[src/rtl/cdc_pkg.sv]
// Shared types and defaults for the clock-domain-crossing handshake arbiter.
//   hs_state_t       : handshake FSM state encoding
//   SYNC_STAGES_DEF  : default ack synchronizer depth
//   TIMEOUT_CYC_DEF  : default per-phase timeout in source clock cycles
package cdc_pkg;

    typedef enum logic [1:0] {
        IDLE = 2'd0,
        REQ  = 2'd1,
        DROP = 2'd2
    } hs_state_t;

    localparam int SYNC_STAGES_DEF = 2;
    localparam int TIMEOUT_CYC_DEF = 1024;

endpackage

[src/rtl/cdc_rr_arbiter.sv]
// Round-robin arbiter: one-hot grant to the first set request at or after ptr_i,
// wrapping around.
//   req_i : request vector
//   ptr_i : index where the search starts
//   gnt_o : one-hot grant (all zero when no request)
module cdc_rr_arbiter #(
    parameter  int NUM_REQ = 4,
    localparam int ID_W    = $clog2(NUM_REQ)
) (
    input  logic [NUM_REQ-1:0] req_i,
    input  logic [ID_W-1:0]    ptr_i,
    output logic [NUM_REQ-1:0] gnt_o
);

    int   idx;
    logic found;

    always_comb begin
        gnt_o = '0;
        found = 1'b0;
        idx   = 0;
        for (int off = 0; off < NUM_REQ; off++) begin
            // ptr_i is always < NUM_REQ, so a single wrap is enough
            idx = int'(ptr_i) + off;
            if (idx >= NUM_REQ) idx = idx - NUM_REQ;
            if (!found && req_i[idx[ID_W-1:0]]) begin
                gnt_o[idx[ID_W-1:0]] = 1'b1;
                found                = 1'b1;
            end
        end
    end

endmodule

[src/rtl/cdc_hs_arb_ctrl.sv]
// Arbitrates NUM_REQ source-domain requesters onto a single 4-phase req/ack
// handshake towards an asynchronous destination domain.
//   clock, arst_n      : source clock, async active-low reset
//   req_valid/req_data : per-requester request and payload (held until req_ready)
//   req_ready          : one-hot accept strobe (single cycle)
//   xfer_req/xfer_data : registered level request and payload to destination
//   xfer_ack_async     : destination acknowledge, synchronized internally
//   grant_id           : index of requester being serviced
//   busy, done         : FSM not IDLE / handshake-complete pulse
//   err_clr            : clears sticky timeout_err
//   timeout_err        : set when a phase exceeds TIMEOUT_CYC cycles
module cdc_hs_arb_ctrl
    import cdc_pkg::*;
#(
    parameter  int NUM_REQ     = 4,
    parameter  int DATA_W      = 32,
    parameter  int SYNC_STAGES = SYNC_STAGES_DEF,
    parameter  int TIMEOUT_CYC = TIMEOUT_CYC_DEF,
    localparam int ID_W        = $clog2(NUM_REQ)
) (
    input  logic                            clock,
    input  logic                            arst_n,
    input  logic [NUM_REQ-1:0]              req_valid,
    input  logic [NUM_REQ-1:0][DATA_W-1:0]  req_data,
    output logic [NUM_REQ-1:0]              req_ready,
    output logic                            xfer_req,
    output logic [DATA_W-1:0]               xfer_data,
    input  logic                            xfer_ack_async,
    output logic [ID_W-1:0]                 grant_id,
    output logic                            busy,
    output logic                            done,
    input  logic                            err_clr,
    output logic                            timeout_err
);

    localparam int              CNT_W   = $clog2(TIMEOUT_CYC + 1);
    localparam logic [CNT_W-1:0] CNT_MAX = CNT_W'(TIMEOUT_CYC);

    (* ASYNC_REG = "TRUE" *) logic [SYNC_STAGES-1:0] sync_q;
    logic ack_s;

    hs_state_t          state_q, state_d;
    logic               xfer_req_q, xfer_req_d;
    logic [DATA_W-1:0]  data_q, data_d;
    logic [ID_W-1:0]    gid_q, gid_d;
    logic [ID_W-1:0]    ptr_q, ptr_d;
    logic [CNT_W-1:0]   cnt_q, cnt_d;
    logic               done_q, done_d;
    logic               err_q, err_d;

    logic [NUM_REQ-1:0] gnt;
    logic [ID_W-1:0]    gnt_idx;
    logic               accept;
    logic               tmo_hit;

    // Only this chain ever samples the asynchronous ack.
    always_ff @(posedge clock or negedge arst_n) begin
        if (!arst_n) sync_q <= '0;
        else         sync_q <= {sync_q[SYNC_STAGES-2:0], xfer_ack_async};
    end
    assign ack_s = sync_q[SYNC_STAGES-1];

    cdc_rr_arbiter #(.NUM_REQ(NUM_REQ)) u_arb (
        .req_i (req_valid),
        .ptr_i (ptr_q),
        .gnt_o (gnt)
    );

    always_comb begin
        gnt_idx = '0;
        for (int i = 0; i < NUM_REQ; i++)
            if (gnt[i]) gnt_idx = ID_W'(i);
    end

    // done_q blocks a grant in the completion cycle so a new handshake never
    // starts before the requester has seen done. arst_n keeps req_ready low
    // while reset is asserted even though the FSM is combinationally IDLE.
    assign accept    = arst_n && (state_q == IDLE) && (|req_valid) && !ack_s && !done_q;
    assign req_ready = accept ? gnt : '0;

    always_comb begin
        state_d    = state_q;
        xfer_req_d = xfer_req_q;
        data_d     = data_q;
        gid_d      = gid_q;
        ptr_d      = ptr_q;
        cnt_d      = cnt_q;
        done_d     = 1'b0;
        case (state_q)
            IDLE: begin
                if (accept) begin
                    state_d    = REQ;
                    xfer_req_d = 1'b1;
                    data_d     = req_data[gnt_idx];
                    gid_d      = gnt_idx;
                    ptr_d      = (gnt_idx == ID_W'(NUM_REQ - 1)) ? '0 : gnt_idx + 1'b1;
                    cnt_d      = '0;
                end
            end
            REQ: begin
                if (ack_s) begin
                    state_d    = DROP;
                    xfer_req_d = 1'b0;
                    cnt_d      = '0;
                end else if (cnt_q != CNT_MAX) begin
                    cnt_d = cnt_q + 1'b1;
                end
            end
            DROP: begin
                if (!ack_s) begin
                    state_d = IDLE;
                    done_d  = 1'b1;
                    cnt_d   = '0;
                end else if (cnt_q != CNT_MAX) begin
                    cnt_d = cnt_q + 1'b1;
                end
            end
            default: begin
                state_d    = IDLE;
                xfer_req_d = 1'b0;
            end
        endcase
    end

    // Counter saturates at CNT_MAX, so the hit condition fires once per phase.
    assign tmo_hit = (state_q != IDLE) && (state_d == state_q) && (cnt_q == CNT_MAX - 1'b1);
    assign err_d   = tmo_hit | (err_q & ~err_clr);

    always_ff @(posedge clock or negedge arst_n) begin
        if (!arst_n) begin
            state_q    <= IDLE;
            xfer_req_q <= 1'b0;
            data_q     <= '0;
            gid_q      <= '0;
            ptr_q      <= '0;
            cnt_q      <= '0;
            done_q     <= 1'b0;
            err_q      <= 1'b0;
        end else begin
            state_q    <= state_d;
            xfer_req_q <= xfer_req_d;
            data_q     <= data_d;
            gid_q      <= gid_d;
            ptr_q      <= ptr_d;
            cnt_q      <= cnt_d;
            done_q     <= done_d;
            err_q      <= err_d;
        end
    end

    assign xfer_req    = xfer_req_q;
    assign xfer_data   = data_q;
    assign grant_id    = gid_q;
    assign busy        = (state_q != IDLE);
    assign done        = done_q;
    assign timeout_err = err_q;

endmodule
[config.mk]
export PLATFORM = asap7
export DESIGN_NAME = cdc_hs_arb_ctrl
export DESIGN_NICKNAME = d
export VERILOG_FILES = /design/src/rtl/cdc_pkg.sv /design/src/rtl/cdc_rr_arbiter.sv /design/src/rtl/cdc_hs_arb_ctrl.sv
export SDC_FILE = /design/constraint.sdc
export NUM_CORES = 1
export LEC_CHECK = 0
export ABC_AREA = 1
export BUFFER_PORTS_ARGS = -buffer_cell BUFx2_ASAP7_75t_R
export CAP_MARGIN = 25
export CORE_ASPECT_RATIO = 0.6
export CORE_MARGIN = 1
export CORE_UTILIZATION = 40
export CORNER = BC
export CTS_CLUSTER_SIZE = 20
export DETAILED_ROUTE_END_ITERATION = 12
export MAX_ROUTING_LAYER = M5
export PLACE_DENSITY = 0.75
export SLEW_MARGIN = 20
export SYNTH_ARGS = -nofsm -noshare
export SYNTH_HDL_FRONTEND = slang
export SYNTH_HIERARCHICAL = 1
export SYNTH_MINIMUM_KEEP_SIZE = 0
export SYNTH_SLANG_ARGS = --single-unit
[constraint.sdc]
# times in ps, capacitances in fF
create_clock -name clock -period 415 [get_ports clock]
set_clock_uncertainty 15 [all_clocks]
set_input_delay 83 -clock clock [delete_from_list [all_inputs] [get_ports clock]]
set_output_delay 83 -clock clock [all_outputs]
set_load 1 [all_outputs]
Word-level counts from Yosys, hierarchy flattened
Index checks and enable logic that the tools add are counted.
Widths: inputs -> output; s select.
{"block": "classes", "n_mux": 48, "n_eq_ne": 8, "order_cmp": 13, "addsub": 9, "n_reduce_logical": 25, "bitwise": 7}
{"cell": "$bmux 32 s2", "n": 1}
{"cell": "$mux 11", "n": 4}
{"cell": "$pmux 11 s3", "n": 1}
{"cell": "$mux 32", "n": 1}
{"cell": "$mux 2", "n": 10}
{"cell": "$mux 4", "n": 5}
{"cell": "$mux 1", "n": 16}
{"cell": "$lt 2x3->1 const B", "n": 5}
{"cell": "$logic_and 1x1->1", "n": 13}
{"cell": "$or 4x4->4", "n": 3}
{"cell": "$add 11x1->11 const B", "n": 1}
{"cell": "$eq 11x10->1 const B", "n": 1}
{"cell": "$ne 11x11->1 const B", "n": 1}
{"cell": "$ge 3x3->1 const B", "n": 3}
{"cell": "$bmux 1 s2", "n": 4}
{"cell": "$demux 1 s2", "n": 4}
{"cell": "$ge 2x1->1 const B", "n": 4}
{"cell": "$sub 2x1->2 const B", "n": 4}
{"cell": "$add 2x2->3 const B", "n": 2}
{"cell": "$pmux 2 s3", "n": 1}
{"cell": "$logic_not 1->1", "n": 5}
{"cell": "$eq 2x2->1 const B", "n": 2}
{"cell": "$ne 2x2->1 const B", "n": 2}
{"cell": "$reduce_and 2->1", "n": 2}
{"cell": "14 further kinds", "n": 15}
{"block": "word_totals", "ff_bits": 54, "word_cells": 119, "out_inout_bits": 42, "in_bits": 136}

Logic depth before layout (Yosys ltp)
Gate-level depths: netlist (run 1).
{"block": "depth", "word_depth": 19, "ltp_mapped": 16, "ltp_nobuf": 15}

By module
Netlist (run 1), hierarchy kept.
{"mod": "cdc_hs_arb_ctrl", "area_each_um2": 61.790, "seq_area_each_um2": 20.470, "n_inst": 1, "cells_per_inst": 524}
{"mod": "cdc_rr_arbiter", "area_each_um2": 6.663, "seq_area_each_um2": 0.000, "n_inst": 1, "cells_per_inst": 60}

Worst setup path after synthesis (run 1)
OpenSTA, ideal clock, no wires.
{"block": "synth_timing", "path_kind": "reg-to-output", "start": "register ptr_q[0]", "end": "output req_ready[1]", "path_buffers": 2, "stages_incl_launch_ff": 12, "t_arrival_ps": 250.8, "required_time_ps": 317.0, "path_slack_ps": 66.2, "path_cell_list": "DFFASRHQNx1 > INVx1 > BUFx6f > XOR2x1 > OAI21x1 > NAND2x1 > NOR2x2 > NAND3x1 > NAND3x1 > INVx1 > BUFx2 > NOR2x1"}
{"block": "synth_via", "elab_chain_cells": 15, "elab_cells_between_ends": 60, "cone_classes": "7 x add/sub; 12 x order compare; 28 x mux; 3 x bitwise; 10 x reduce/logical"}
{"element": "start, declared", "line": "cdc_hs_arb_ctrl.sv:46", "text": "logic [ID_W-1:0] ptr_q, ptr_d;"}
{"element": "start signal, assigned", "line": "cdc_hs_arb_ctrl.sv:144", "text": "ptr_q <= ptr_d;"}
{"element": "branches (longest 13 deep; another with $add 2x1->3)"}
{"element": "$mux 4 (*)", "line": "cdc_rr_arbiter.sv:26", "text": "if (!found && req_i[idx[ID_W-1:0]]) begin"}
{"element": "via gnt[1]", "line": "cdc_hs_arb_ctrl.sv:51", "text": "logic [NUM_REQ-1:0] gnt;"}
{"element": "$mux 4 (*)", "line": "cdc_hs_arb_ctrl.sv:79", "text": "assign req_ready = accept ? gnt : '0;"}
{"element": "end, declared", "line": "cdc_hs_arb_ctrl.sv:25", "text": "output logic [NUM_REQ-1:0] req_ready,"}
Mark *: on every way through the listed nets, which the timed path passes. The select of a mux whose other input is x is not followed.

Worst setup path in the final report (run 1)
Same ends and word-level chain as after synthesis.

==> results of run 1 <==
## final cells by class
class | count | area [um2]
clock buffers | 6 | 0.583
clock inverters | 2 | 0.160
fillers | 929 | 83.6
inverters | 95 | 4.20
multi-input cells | 403 | 40.9
flip-flops and latches | 54 | 20.5
well taps | 74 | 2.16
tie cells | 54 | 2.36
repair buffers | 187 | 13.9
## how the worst min path moves through the flow
stage                        start  slack [ps]  cells past startpoint                   to
3_3_place_gp   sync_q[0]$_DFF_PN0_          16                      1  sync_q[1]$_DFF_PN0_
2_1_floorplan  sync_q[0]$_DFF_PN0_          16                      1  sync_q[1]$_DFF_PN0_
3_5_place_dp   sync_q[0]$_DFF_PN0_          16                      1  sync_q[1]$_DFF_PN0_
6_report       sync_q[0]$_DFF_PN0_          14                      1  sync_q[1]$_DFF_PN0_
4_1_cts        sync_q[0]$_DFF_PN0_          14                      1  sync_q[1]$_DFF_PN0_
5_1_grt        sync_q[0]$_DFF_PN0_          15                      1  sync_q[1]$_DFF_PN0_
## power groups by stage
stage	clock network [uW]	logic, uW	registers [uW]
2_1_floorplan	0	1370	316
3_3_place_gp	0	1570	320
3_5_place_dp	0	1570	321
4_1_cts	104	1570	315
5_1_grt	109	1660	319
6_report	102	1580	315
## through the flow
stage          cells  hold slack [ps]  utilization [%]  area [um2]  setup WS (ps)
2_1_floorplan    637             15.8                -        70.8           66.2
3_3_place_gp     867             16.0             49.9        84.0           53.7
4_1_cts          875             13.5             50.3        84.7           22.9
5_1_grt          875             14.7             50.3        84.7           9.33
3_5_place_dp     867             16.1             49.9        84.0           48.5
6_report         875             13.7             50.3        84.7           21.9
## kinds of logic after synthesis
group,count (synthesis),share of synthesized area [%]
AND/OR/NAND/NOR,248,33.7
other,1,0.0639
XOR/XNOR,3,0.724
AO/OA/AOI/OAI,152,25.3
flip-flops,54,29.9
buffers and inverters,126,10.3
## registers in the layout (all words and copies together), names as in the netlist
signal       flops
xfer_data       32
state_q          2
ptr_q            2
sync_q           2
timeout_err      1
grant_id         2
cnt_q           11
xfer_req         1
done             1
## layer usage
metal  wire (um)  track usage, %  share of wire [%]  vias to the layer above
M1             -               -                  -                     2203
M2           713            22.2                 44                     2798
M3           598            13.4                 37                      360
M4           229            4.78                 14                       78
M5            63            1.78                3.9                        0
M6             0               -                  0                        0
M7             0               -                  0                        -
## layout by cell type, fill, tap and decap left out, types with 10 or more instances in the layout
master and count:
BUFx2 178, NOR2x1 108, AND2x2 10, INVx1 93, DFFASRHQNx1 54, TIEHIx1 54
AOI22x1 20, OAI21x1 52, OA21x2 48, NAND2x1 101, AO21x1 16, NAND3x1 14
## worst max-delay path, cell delays in order, from the launching register on
cell and delay [ps]:
DFFASRHQNx1 48, INVx1 12, BUFx3 26, XOR2x1 29, OAI21x1 14, NAND2x1 16
NOR2x2 23, NAND3x1 19, NAND3x1 13, INVx1 16, NOR2x1 12, BUFx2 19
==> summary.md, run 1 <==
| Metric | Value |
|---|---|
| Peak VDD IR | `8.16 mV` |
| CP max FO | `14` |
| Worst slew margin | `59.0%` |
| Post-synthesis register bit count | `54` |
| Total GRT Usage | `11.1%` |
| Syn Inst Count | `584` |
| Worst min path class | `reg2reg` |
| Clock Latency Late Sink | `45 ps` |
| Max Freq | `2.54 GHz` |
| Worst path required time | `317 ps` |
| Detail Route Antenna Nets | `0` |
| Sw power | `1040 uW` |
| Leak | `0.0433 uW` |
| Cell Rows | `37` |
| Total global routing overflow | `0` |
| Clock buffer depth | `2` |
| Via count | `5439` |
| Routed vias/inst | `6.22` |
| P_int | `957 uW` |
| Post-CTS sizing | `0` |
| Flop pwr share | `15.8%` |
| Setup Fix Bufs, Post-CTS | `0` |
| Critical path launch point | `ptr_q[0]$_DFFE_PN0P_` |
| First-pass GRT wire length | `2560 um` |
| Max-cap violation count | `0` |
| Diode count | `0` |
| Syn. warnings | `33` |
| GPL Wtd Cong | `0.615` |
| DPL Wire Length | `1250 um` |
| Worst Reg-to-Reg Cells | `13` |
| Final-report hold violation count | `0` |
| Clock network power share | `5.1%` |
| Core Area | `168 um2` |
| Pwr Density | `23600 nW/um2` |
| Detailed-route DRC error count | `0` |
| Io pins | `178` |
| Worst Setup End Kind | `primary output` |
| Die Wd | `18.9 um` |
| Async set or reset register ratio after synthesis | `100%` |
| Reg2reg start | `ptr_q[0]$_DFFE_PN0P_` |
| CP arrival | `295 ps` |
| CTS root buf | `BUFx4` |
| Largest net degree at the start of global routing | `56` |
| Sequential area share after synthesis | `29.9%` |
| Clock transition at the registers of the reported paths | `23 ps` |
| Layout area overhead | `23.8%` |
| Tmin final | `393 ps` |
| Worst reg2reg setup slack | `35 ps` |
| Critical path class | `reg2out` |
| Synth unique cells | `27` |
| Synth area leader | `DFFASRHQNx1` |
| Die H | `12.1 um` |
| Nets@finish | `936` |
| Worst slew pin tran | `131 ps` |
| RSZ-0062 raised after global routing | `false` |
| Switching Fraction | `52.0%` |
| Combinational power share | `79.1%` |
| Startpoint types | `register` |
| CTS hold repair buffers | `0` |
| Tot Pwr | `2000 uW` |
| Post-synth top area share | `29.9%` |
| Fraction of layout cells with a size suffix above 1 | `32.8%` |
| R2R Path End | `xfer_data[10]$_DFFE_PN0P_` |
| H-Tree Depth | `2` |
| Top cells by area, synth | `DFFASRHQNx1 (30%), NOR2x1 (14%), NAND2x1 (13%)` |
| Setup violators final | `0` |
| DRT Pass-1 Iters | `4` |
| DR iter-0 viols | `100` |
| Status | `finished clean` |
| Worst setup path endpoint | `req_ready[1]` |
| Die Area | `229 um2` |
| Initial Util | `40.7%` |
| Avg Cell Area, Syn | `0.117 um2` |
| DRT Wirelength | `1610 um` |
| Synth Cell Area | `68.5 um2` |
| CTS buffer count | `5` |
| Port bufs | `177` |
| Count leader, synth | `NOR2x1` |
| CTS tree | `done` |
| Fin crit share | `94.7%` |
| Vias in the first global route | `5260` |
| Total negative slack | `0 ps` |
| Main synth FF type | `DFFASRHQNx1` |
| Drt wl/cell | `1.83 um` |
| Slew Limit Fails | `0` |
| Top cells by count, synth | `NOR2x1 (108), NAND2x1 (101), INVx1 (93), DFFASRHQNx1 (54), OAI21x1 (52)` |
| TritonCTS sink count | `54` |
(Power assumes the default switching activity.)
==> run 2: changes to the inputs <==
--- a/config.mk
+++ b/config.mk
@@ -8,14 +8,14 @@
 export ABC_AREA = 1
 export BUFFER_PORTS_ARGS = -buffer_cell BUFx2_ASAP7_75t_R
 export CAP_MARGIN = 25
-export CORE_ASPECT_RATIO = 0.6
+export CORE_ASPECT_RATIO = 0.9
 export CORE_MARGIN = 1
 export CORE_UTILIZATION = 40
 export CORNER = BC
 export CTS_CLUSTER_SIZE = 20
 export DETAILED_ROUTE_END_ITERATION = 12
 export MAX_ROUTING_LAYER = M5
-export PLACE_DENSITY = 0.75
+export PLACE_DENSITY = 0.63
 export SLEW_MARGIN = 20
 export SYNTH_ARGS = -nofsm -noshare
 export SYNTH_HDL_FRONTEND = slang
==> run 2 against run 1 <==
Global-route usage grew 0.13 points. Sequential power about the same. Clock-buffer cell count up 1. Sequential share of layout area fell by 0.23 points. Critical path depth increased by 1. Sequential cell count unchanged. Worst setup slack worse by 2.6 ps. Largest power group unchanged.
==> summary.md, run 2 (synthesized netlist as in run 1, its figures left out) <==
| Metric | Value |
|---|---|
| Clock transition at the registers of the reported paths | `23 ps (about the same)` |
| Setup Fix Bufs, Post-CTS | `0 (unchanged)` |
| DRT Pass-1 Iters | `4 (unchanged)` |
| Worst Reg-to-Reg Cells | `15 (+2)` |
| H-Tree Depth | `2 (unchanged)` |
| Status | `finished clean` |
| Worst Hold End | `sync_q[1]$_DFF_PN0_` |
| Die H | `14.4 um (+19%)` |
| CP arrival | `298 ps (+3 ps)` |
| Clock buffer depth | `2 (unchanged)` |
| Worst slew pin tran | `149 ps (+17.6 ps)` |
| CP max stage delay | `50 ps (+3 ps)` |
| Leak | `0.0438 uW (+1.0%)` |
| CP max FO | `11 (-3)` |
| CTS buffer count | `5 (unchanged)` |
| Multi-input logic area | `40.9 um2 (unchanged)` |
| Final-report hold violation count | `0 (unchanged)` |
| Via count | `5415 (-0.44%)` |
| Reg2reg start | `ptr_q[0]$_DFFE_PN0P_` |
| DPL Wire Length | `1260 um (+0.91%)` |
| Layout area overhead | `25.0%` |
| Nets@finish | `935 (-0.11%)` |
| Hold Path Cell Cnt | `1 (unchanged)` |
| Total global routing overflow | `0 (unchanged)` |
| Io pins | `178 (unchanged)` |
| Worst Setup End Kind | `primary output` |
| GPL Wtd Cong | `0.589 (-4.2%)` |
| Placed Cells | `882 (+1.7%)` |
| Sequential Area | `20.5 um2 (unchanged)` |
| Slew Limit Fails | `0 (unchanged)` |
| Worst slew margin | `53.5% (-5.5 points)` |
| CP most frequent cell | `NOR2x1` |
| Worst path required time | `317 ps (about the same)` |
| Worst min path class | `reg2reg` |
| Max Freq | `2.53 GHz (-0.65%)` |
| Fin crit share | `95.3% (+0.62 points)` |
| TritonCTS sink count | `54 (unchanged)` |
| Startpoint types | `register` |
| Tmin final | `396 ps (+2.59 ps)` |
| DR iter-0 viols | `94 (-6.0%)` |
| Layout Cells excl Fill | `890 (+1.7%)` |
| Setup violators final | `0 (unchanged)` |
| Initial Util | `41.1% (+0.41 points)` |
| Post-layout util | `51.3% (+0.99 points)` |
| Clock Latency Late Sink | `46 ps (about the same)` |
| CTS tree | `done` |
| Fill count | `965 (+3.9%)` |
| CP cell instances | `INVx2 -> BUFx3 -> NOR2x1 -> NOR2x1 -> NAND2x1 -> NAND2x1 -> NOR2x2 -> NAND3x1 -> NAND3x1 -> INVx1 -> NOR2x1 -> BUFx2` |
| Total GRT Usage | `11.2% (+0.13 points)` |
| First-pass GRT wire length | `2580 um (+0.90%)` |
| Slowest CP cell | `DFFASRHQNx1` |
| Die Area | `228 um2 (-0.72%)` |
| Total negative slack | `0 ps (unchanged)` |
| DRT Wirelength | `1570 um (-2.2%)` |
| Largest register FFs | `32 (unchanged)` |
| Detailed-route DRC error count | `0 (unchanged)` |
| Detail Route Antenna Nets | `0 (unchanged)` |
| Port bufs | `177 (unchanged)` |
| Cell Rows | `45 (+22%)` |
| Hold path startpoint | `sync_q[0]$_DFF_PN0_` |
| Core Area | `167 um2 (-0.99%)` |
| Critical path launch point | `ptr_q[0]$_DFFE_PN0P_` |
| Peak VDD IR | `7.77 mV (-4.8%)` |
| Drt wl/cell | `1.76 um (-3.8%)` |
| Max-cap violation count | `0 (unchanged)` |
| CTS root buf | `BUFx4` |
| Min Hold Slack | `16.7 ps (+3.08 ps)` |
| Diode count | `0 (unchanged)` |
| Worst reg2reg setup slack | `43 ps (+8 ps)` |
| Fraction of layout cells with a size suffix above 1 | `32.9% (+0.041 points)` |
| Commonest non-fill, non-tap cell in the layout | `BUFx2` |
| Vias in the first global route | `5441 (+3.4%)` |
| Commonest cells after routing, fill and taps aside | `BUFx2 (177), NOR2x1 (108), NAND2x1 (101)` |
| Critical path class | `reg2out` |
| R2R Path End | `xfer_data[27]$_DFFE_PN0P_` |
| Largest net degree at the start of global routing | `57 (+1.8%)` |
| Routed vias/inst | `6.08 (-2.1%)` |
| Die Wd | `15.8 um (-16%)` |
| Pwr Density | `23500 nW/um2 (-0.26%)` |
| RSZ-0062 raised after global routing | `false` |
## run 2: changes by cell type in the layout (fill, tap and decap cells not counted)
cell / delta
BUFx3: -3
INVx2: +1
BUFx2: -1
BUFx12: +2
INVx1: -1
INVx4: -1
BUFx6f: +2
## run 2: what timing repair did
action | CTS | global route
resized for setup | 0 | 1
hold buffers | 0 | 0
endpoints found under the setup margin | 0 | 1
## run 2: per-layer routing
metal  part of all wire, %  vias to the layer above  routed length [um]  GRT usage (%)
M2                      38                     2828                 603           19.1
M5                     5.0                        0                  78           2.68
M6                       0                        0                   0              -
M3                      46                      292                 724           16.7
M1                       -                     2201                   -              -
M4                      11                       94                 165           3.75
M7                       0                        -                   0              -
## run 2: through the flow
| stage | instance area [um2] | worst slack [ps] | total power (uW) |
|---|---|---|---|
| finish | 85.5 | 19.3 | 2010 |
| global route | 85.5 | 7.04 | 2100 |
| CTS | 85.5 | 12.4 | 2020 |
| detailed placement | 84.5 | 54.1 | 1890 |
| global placement | 84.5 | 59.9 | 1880 |
| floorplan | 70.8 | 66.2 | 1690 |
## run 2: worst max-delay path by stage
stage | end | slack (ps) | cells after the start
2_1_floorplan | req_ready[1] | 66 | 11
3_3_place_gp | xfer_data[8]$_DFFE_PN0P_ | 60 | 14
3_5_place_dp | xfer_data[17]$_DFFE_PN0P_ | 54 | 15
4_1_cts | req_ready[3] | 12 | 12
5_1_grt | req_ready[3] | 7 | 12
6_report | req_ready[3] | 19 | 12
## run 2: area by class of cell
type                            count  area share [%]
Tie cell                           54            2.76
Multi-Input combinational cell    403            47.8
Clock buffer                        7            1.14
Inverter                           95            4.93
Clock inverter                      1          0.0852
Timing Repair Buffer              186            16.3
Tap cell                           90            3.07
Sequential cell                    54            23.9
## run 2: where the power goes
| group | switching [uW] | total, uW | internal [uW] |
|---|---|---|---|
| clock network | 65.1 | 128 | 62.9 |
| logic | 925 | 1570 | 640 |
| registers | 37.6 | 316 | 278 |
## run 2: critical path: cells and delay by family (launching register included)
kind / cells / cell delay (ps)
simple gates: 8 / 123
buf+inv: 4 / 74
flops: 1 / 50
==> run 3: changes to the inputs <==
--- a/config.mk
+++ b/config.mk
@@ -5,7 +5,6 @@
 export SDC_FILE = /design/constraint.sdc
 export NUM_CORES = 1
 export LEC_CHECK = 0
-export ABC_AREA = 1
 export BUFFER_PORTS_ARGS = -buffer_cell BUFx2_ASAP7_75t_R
 export CAP_MARGIN = 25
 export CORE_ASPECT_RATIO = 0.9
@@ -15,7 +14,7 @@
 export CTS_CLUSTER_SIZE = 20
 export DETAILED_ROUTE_END_ITERATION = 12
 export MAX_ROUTING_LAYER = M5
-export PLACE_DENSITY = 0.63
+export PLACE_DENSITY = 0.65
 export SLEW_MARGIN = 20
 export SYNTH_ARGS = -nofsm -noshare
 export SYNTH_HDL_FRONTEND = slang
==> run 3 against run 2 <==
Die area down 15%. Design area down 14%. Utilization up 1.6 points. Synthesized cell count down 19%. Fmax up 15%. Clock power down 20%. Combinational power down 64%. Synthesized area down 17%. Critical endpoint is now req_ready[1].
==> summary.md, run 3 <==
| Metric | Value |
|---|---|
| Status | `finished clean` |
| Detailed-route DRC error count | `0 (unchanged)` |
| Worst path required time | `317 ps (about the same)` |
| RSZ-0062 raised after global routing | `false` |
| Sw power | `391 uW (-62%)` |
| Diode count | `0 (unchanged)` |
| Top cells by area, synth | `DFFASRHQNx1 (36%), OA211x2 (14%), INVx1 (7.8%)` |
| Final-report hold violation count | `0 (unchanged)` |
| First-pass GRT wire length | `2350 um (-9.0%)` |
| Synth unique cells | `35 (+30%)` |
| Pre-CTS WS | `85.4 ps (+31.3 ps)` |
| Io pins | `178 (unchanged)` |
| Die Wd | `14.6 um (-7.7%)` |
| Routed vias/inst | `6.53 (+7.3%)` |
| DRT Wirelength | `1470 um (-6.6%)` |
| Critical path buffers and inverters | `4 (unchanged)` |
| DRT Pass-1 Iters | `4 (unchanged)` |
| Total negative slack | `0 ps (unchanged)` |
| Largest net degree at the start of global routing | `68 (+19%)` |
| CTS buffer count | `5 (unchanged)` |
| Synth Cell Area | `56.9 um2 (-17%)` |
| Worst slew pin tran | `120 ps (-28.4 ps)` |
| Vias in the first global route | `4971 (-8.6%)` |
| Drt wl/cell | `1.90 um (+7.9%)` |
| Core Area | `139 um2 (-17%)` |
| Clock transition at the registers of the reported paths | `21 ps (-2 ps)` |
| DPL Wire Length | `1150 um (-8.5%)` |
| Worst min path class | `reg2reg` |
| Worst reg2reg setup slack | `112 ps (+69 ps)` |
| Leak | `0.0378 uW (-14%)` |
| Worst Setup End Kind | `primary output` |
| Combinational power share | `56.1% (-22 points)` |
| Syn Inst Count | `473 (-19%)` |
| CP cell instances | `INVx1 -> INVx5 -> OA21x2 -> OA211x2 -> BUFx6f -> AND3x1 -> BUFx2` |
| Via count | `5028 (-7.1%)` |
| Nets@finish | `824 (-12%)` |
| CTS root buf | `BUFx4` |
| Detail Route Antenna Nets | `0 (unchanged)` |
| Min Hold Slack | `16.1 ps (-0.599 ps)` |
| H-Tree Depth | `2 (unchanged)` |
| Initial Util | `41.0% (-0.044 points)` |
| Die H | `13.3 um (-7.6%)` |
| Port bufs | `177 (unchanged)` |
| Commonest cells after routing, fill and taps aside | `BUFx2 (177), INVx1 (102), OA211x2 (69)` |
| Cell Rows | `41 (-8.9%)` |
| Switching Fraction | `38.8% (-12 points)` |
| Clock network power share | `10.3% (+3.9 points)` |
| Startpoint types | `register` |
| CP max FO | `67 (+56)` |
| CTS hold repair buffers | `0 (unchanged)` |
| Avg Cell Area, Syn | `0.120 um2 (+2.6%)` |
| Main synth FF type | `DFFASRHQNx1` |
| GPL Wtd Cong | `0.599 (+1.8%)` |
| CTS tree | `done` |
| Total global routing overflow | `0 (unchanged)` |
| Max Freq | `2.90 GHz (+15%)` |
| Async set or reset register ratio after synthesis | `100% (unchanged)` |
| DR iter-0 viols | `117 (+24%)` |
| Slew Limit Fails | `0 (unchanged)` |
| Peak VDD IR | `3.15 mV (-59%)` |
| Fin crit share | `83.0% (-12 points)` |
| Setup WS post-layout | `70.4 ps (+51.1 ps)` |
| CP arrival | `247 ps (-51 ps)` |
| Die Area | `194 um2 (-15%)` |
| Setup Fix Bufs, Post-CTS | `0 (unchanged)` |
| Post-CTS sizing | `0 (unchanged)` |
| Count leader, synth | `INVx1` |
| Clock Latency Late Sink | `46 ps (about the same)` |
| Layout area overhead | `29.0%` |
| Critical path class | `reg2out` |
| Max-cap violation count | `0 (unchanged)` |
| Fraction of layout cells with a size suffix above 1 | `42.9% (+10 points)` |
| P_int | `615 uW (-37%)` |
| Fill count | `779 (-19%)` |
| Top cells by count, synth | `INVx1 (102), OA211x2 (69), DFFASRHQNx1 (54), NOR2x1 (38), NAND2x1 (35)` |
| Synth area leader | `DFFASRHQNx1` |
| Sequential area share after synthesis | `36.0% (+6.1 points)` |
| Post-synthesis register bit count | `54 (unchanged)` |
| Commonest non-fill, non-tap cell in the layout | `BUFx2` |
| CP top delay family | `buffers and inverters` |
| Worst slew margin | `62.4% (+8.9 points)` |
| Largest register FFs | `32 (unchanged)` |
| Setup violators final | `0 (unchanged)` |
| Clock buffer depth | `2 (unchanged)` |
| Syn. warnings | `33 (unchanged)` |
| Flop pwr share | `33.6% (+18 points)` |
| TritonCTS sink count | `54 (unchanged)` |
| Total GRT Usage | `12.2% (+1.0 points)` |
| Pwr Density | `13700 nW/um2 (-42%)` |
| Slowest CP cell | `DFFASRHQNx1` |
| CP max stage delay | `41 ps (-9 ps)` |
| Tmin final | `345 ps (-51.1 ps)` |
| Post-synth top area share | `36.0% (+6.1 points)` |
## run 3: cell types whose count changed after synthesis, moves of 11 or more
cell	before	now
OA21x2	48	14
AOI21x1	9	20
NAND2x1	101	35
OR3x1	0	24
AOI22x1	20	0
OAI21x1	52	26
NOR2x1	108	38
OA211x2	0	69
NAND3x1	14	0
## run 3: final timing paths
kind / startpoint / endpoint / cells past startpoint
max in group asynchronous: arst_n / done$_DFF_PN0_ / 2
setup / recovery: ptr_q[1]$_DFFE_PN0P_ / req_ready[1] / 7
hold reg to reg: sync_q[0]$_DFF_PN0_ / sync_q[1]$_DFF_PN0_ / 1
setup reg to reg: ptr_q[0]$_DFFE_PN0P_ / xfer_data[24]$_DFFE_PN0P_ / 9
min in group asynchronous: arst_n / xfer_data[30]$_DFFE_PN0P_ / 2
hold / removal: sync_q[0]$_DFF_PN0_ / sync_q[1]$_DFF_PN0_ / 1
## run 3: final cells by class
type / instances / area [um2] / area share [%]
Clock buffer: 6 / 0.685 / 0.933
Multi-Input combinational cell: 282 / 29.0 / 39.4
Tie cell: 54 / 2.36 / 3.22
Inverter: 105 / 4.68 / 6.37
Clock inverter: 1 / 0.0729 / 0.0993
Sequential cell: 54 / 20.5 / 27.9
Tap cell: 82 / 2.39 / 3.26
Timing Repair Buffer: 186 / 13.8 / 18.8
## run 3: per-layer routing
metal  GRT usage [%]  up-vias  wire, um
M1                 -     1937         -
M2              19.1     2609       512
M3              17.7      364       655
M4              5.31      118       194
M5              4.37        0       104
M6                 -        0         0
M7                 -        -         0
## run 3: cell families after synthesis
| group | share of synthesized area [%] |
|---|---|
| flops | 36.0 |
| other cells | 0.0769 |
| xor+xnor | 0.282 |
| compound gates | 31.1 |
| simple gates | 19.5 |
| buf+inv | 13.1 |
## run 3: per-stage QoR
stage | std cells | util, % | power [uW] | cell area (um2)
global placement | 763 | 52.4 | 906 | 72.7
finish | 770 | 52.9 | 1010 | 73.4
detailed placement | 763 | 52.4 | 911 | 72.7
CTS | 770 | 52.9 | 1010 | 73.4
global route | 770 | 52.9 | 1050 | 73.4
floorplan | 526 | - | 779 | 59.2
## run 3: worst register-to-register path: stages (launching register included)
cell	delay, ps
DFFASRHQNx1	48
INVx1	31
OA21x2	27
OA211x2	25
INVx2	16
BUFx3	32
OA211x2	40
OR3x1	20
OA211x2	28
AOI21x1	9
## run 3: power groups by stage
stage                     clock network, uW  logic [uW]  registers (uW)
after floorplan                           0         446             333
after CTS                               106         568             338
after global placement                    0         562             344
after global routing                    112         595             343
final                                   103         565             338
after detailed placement                  0         566             344
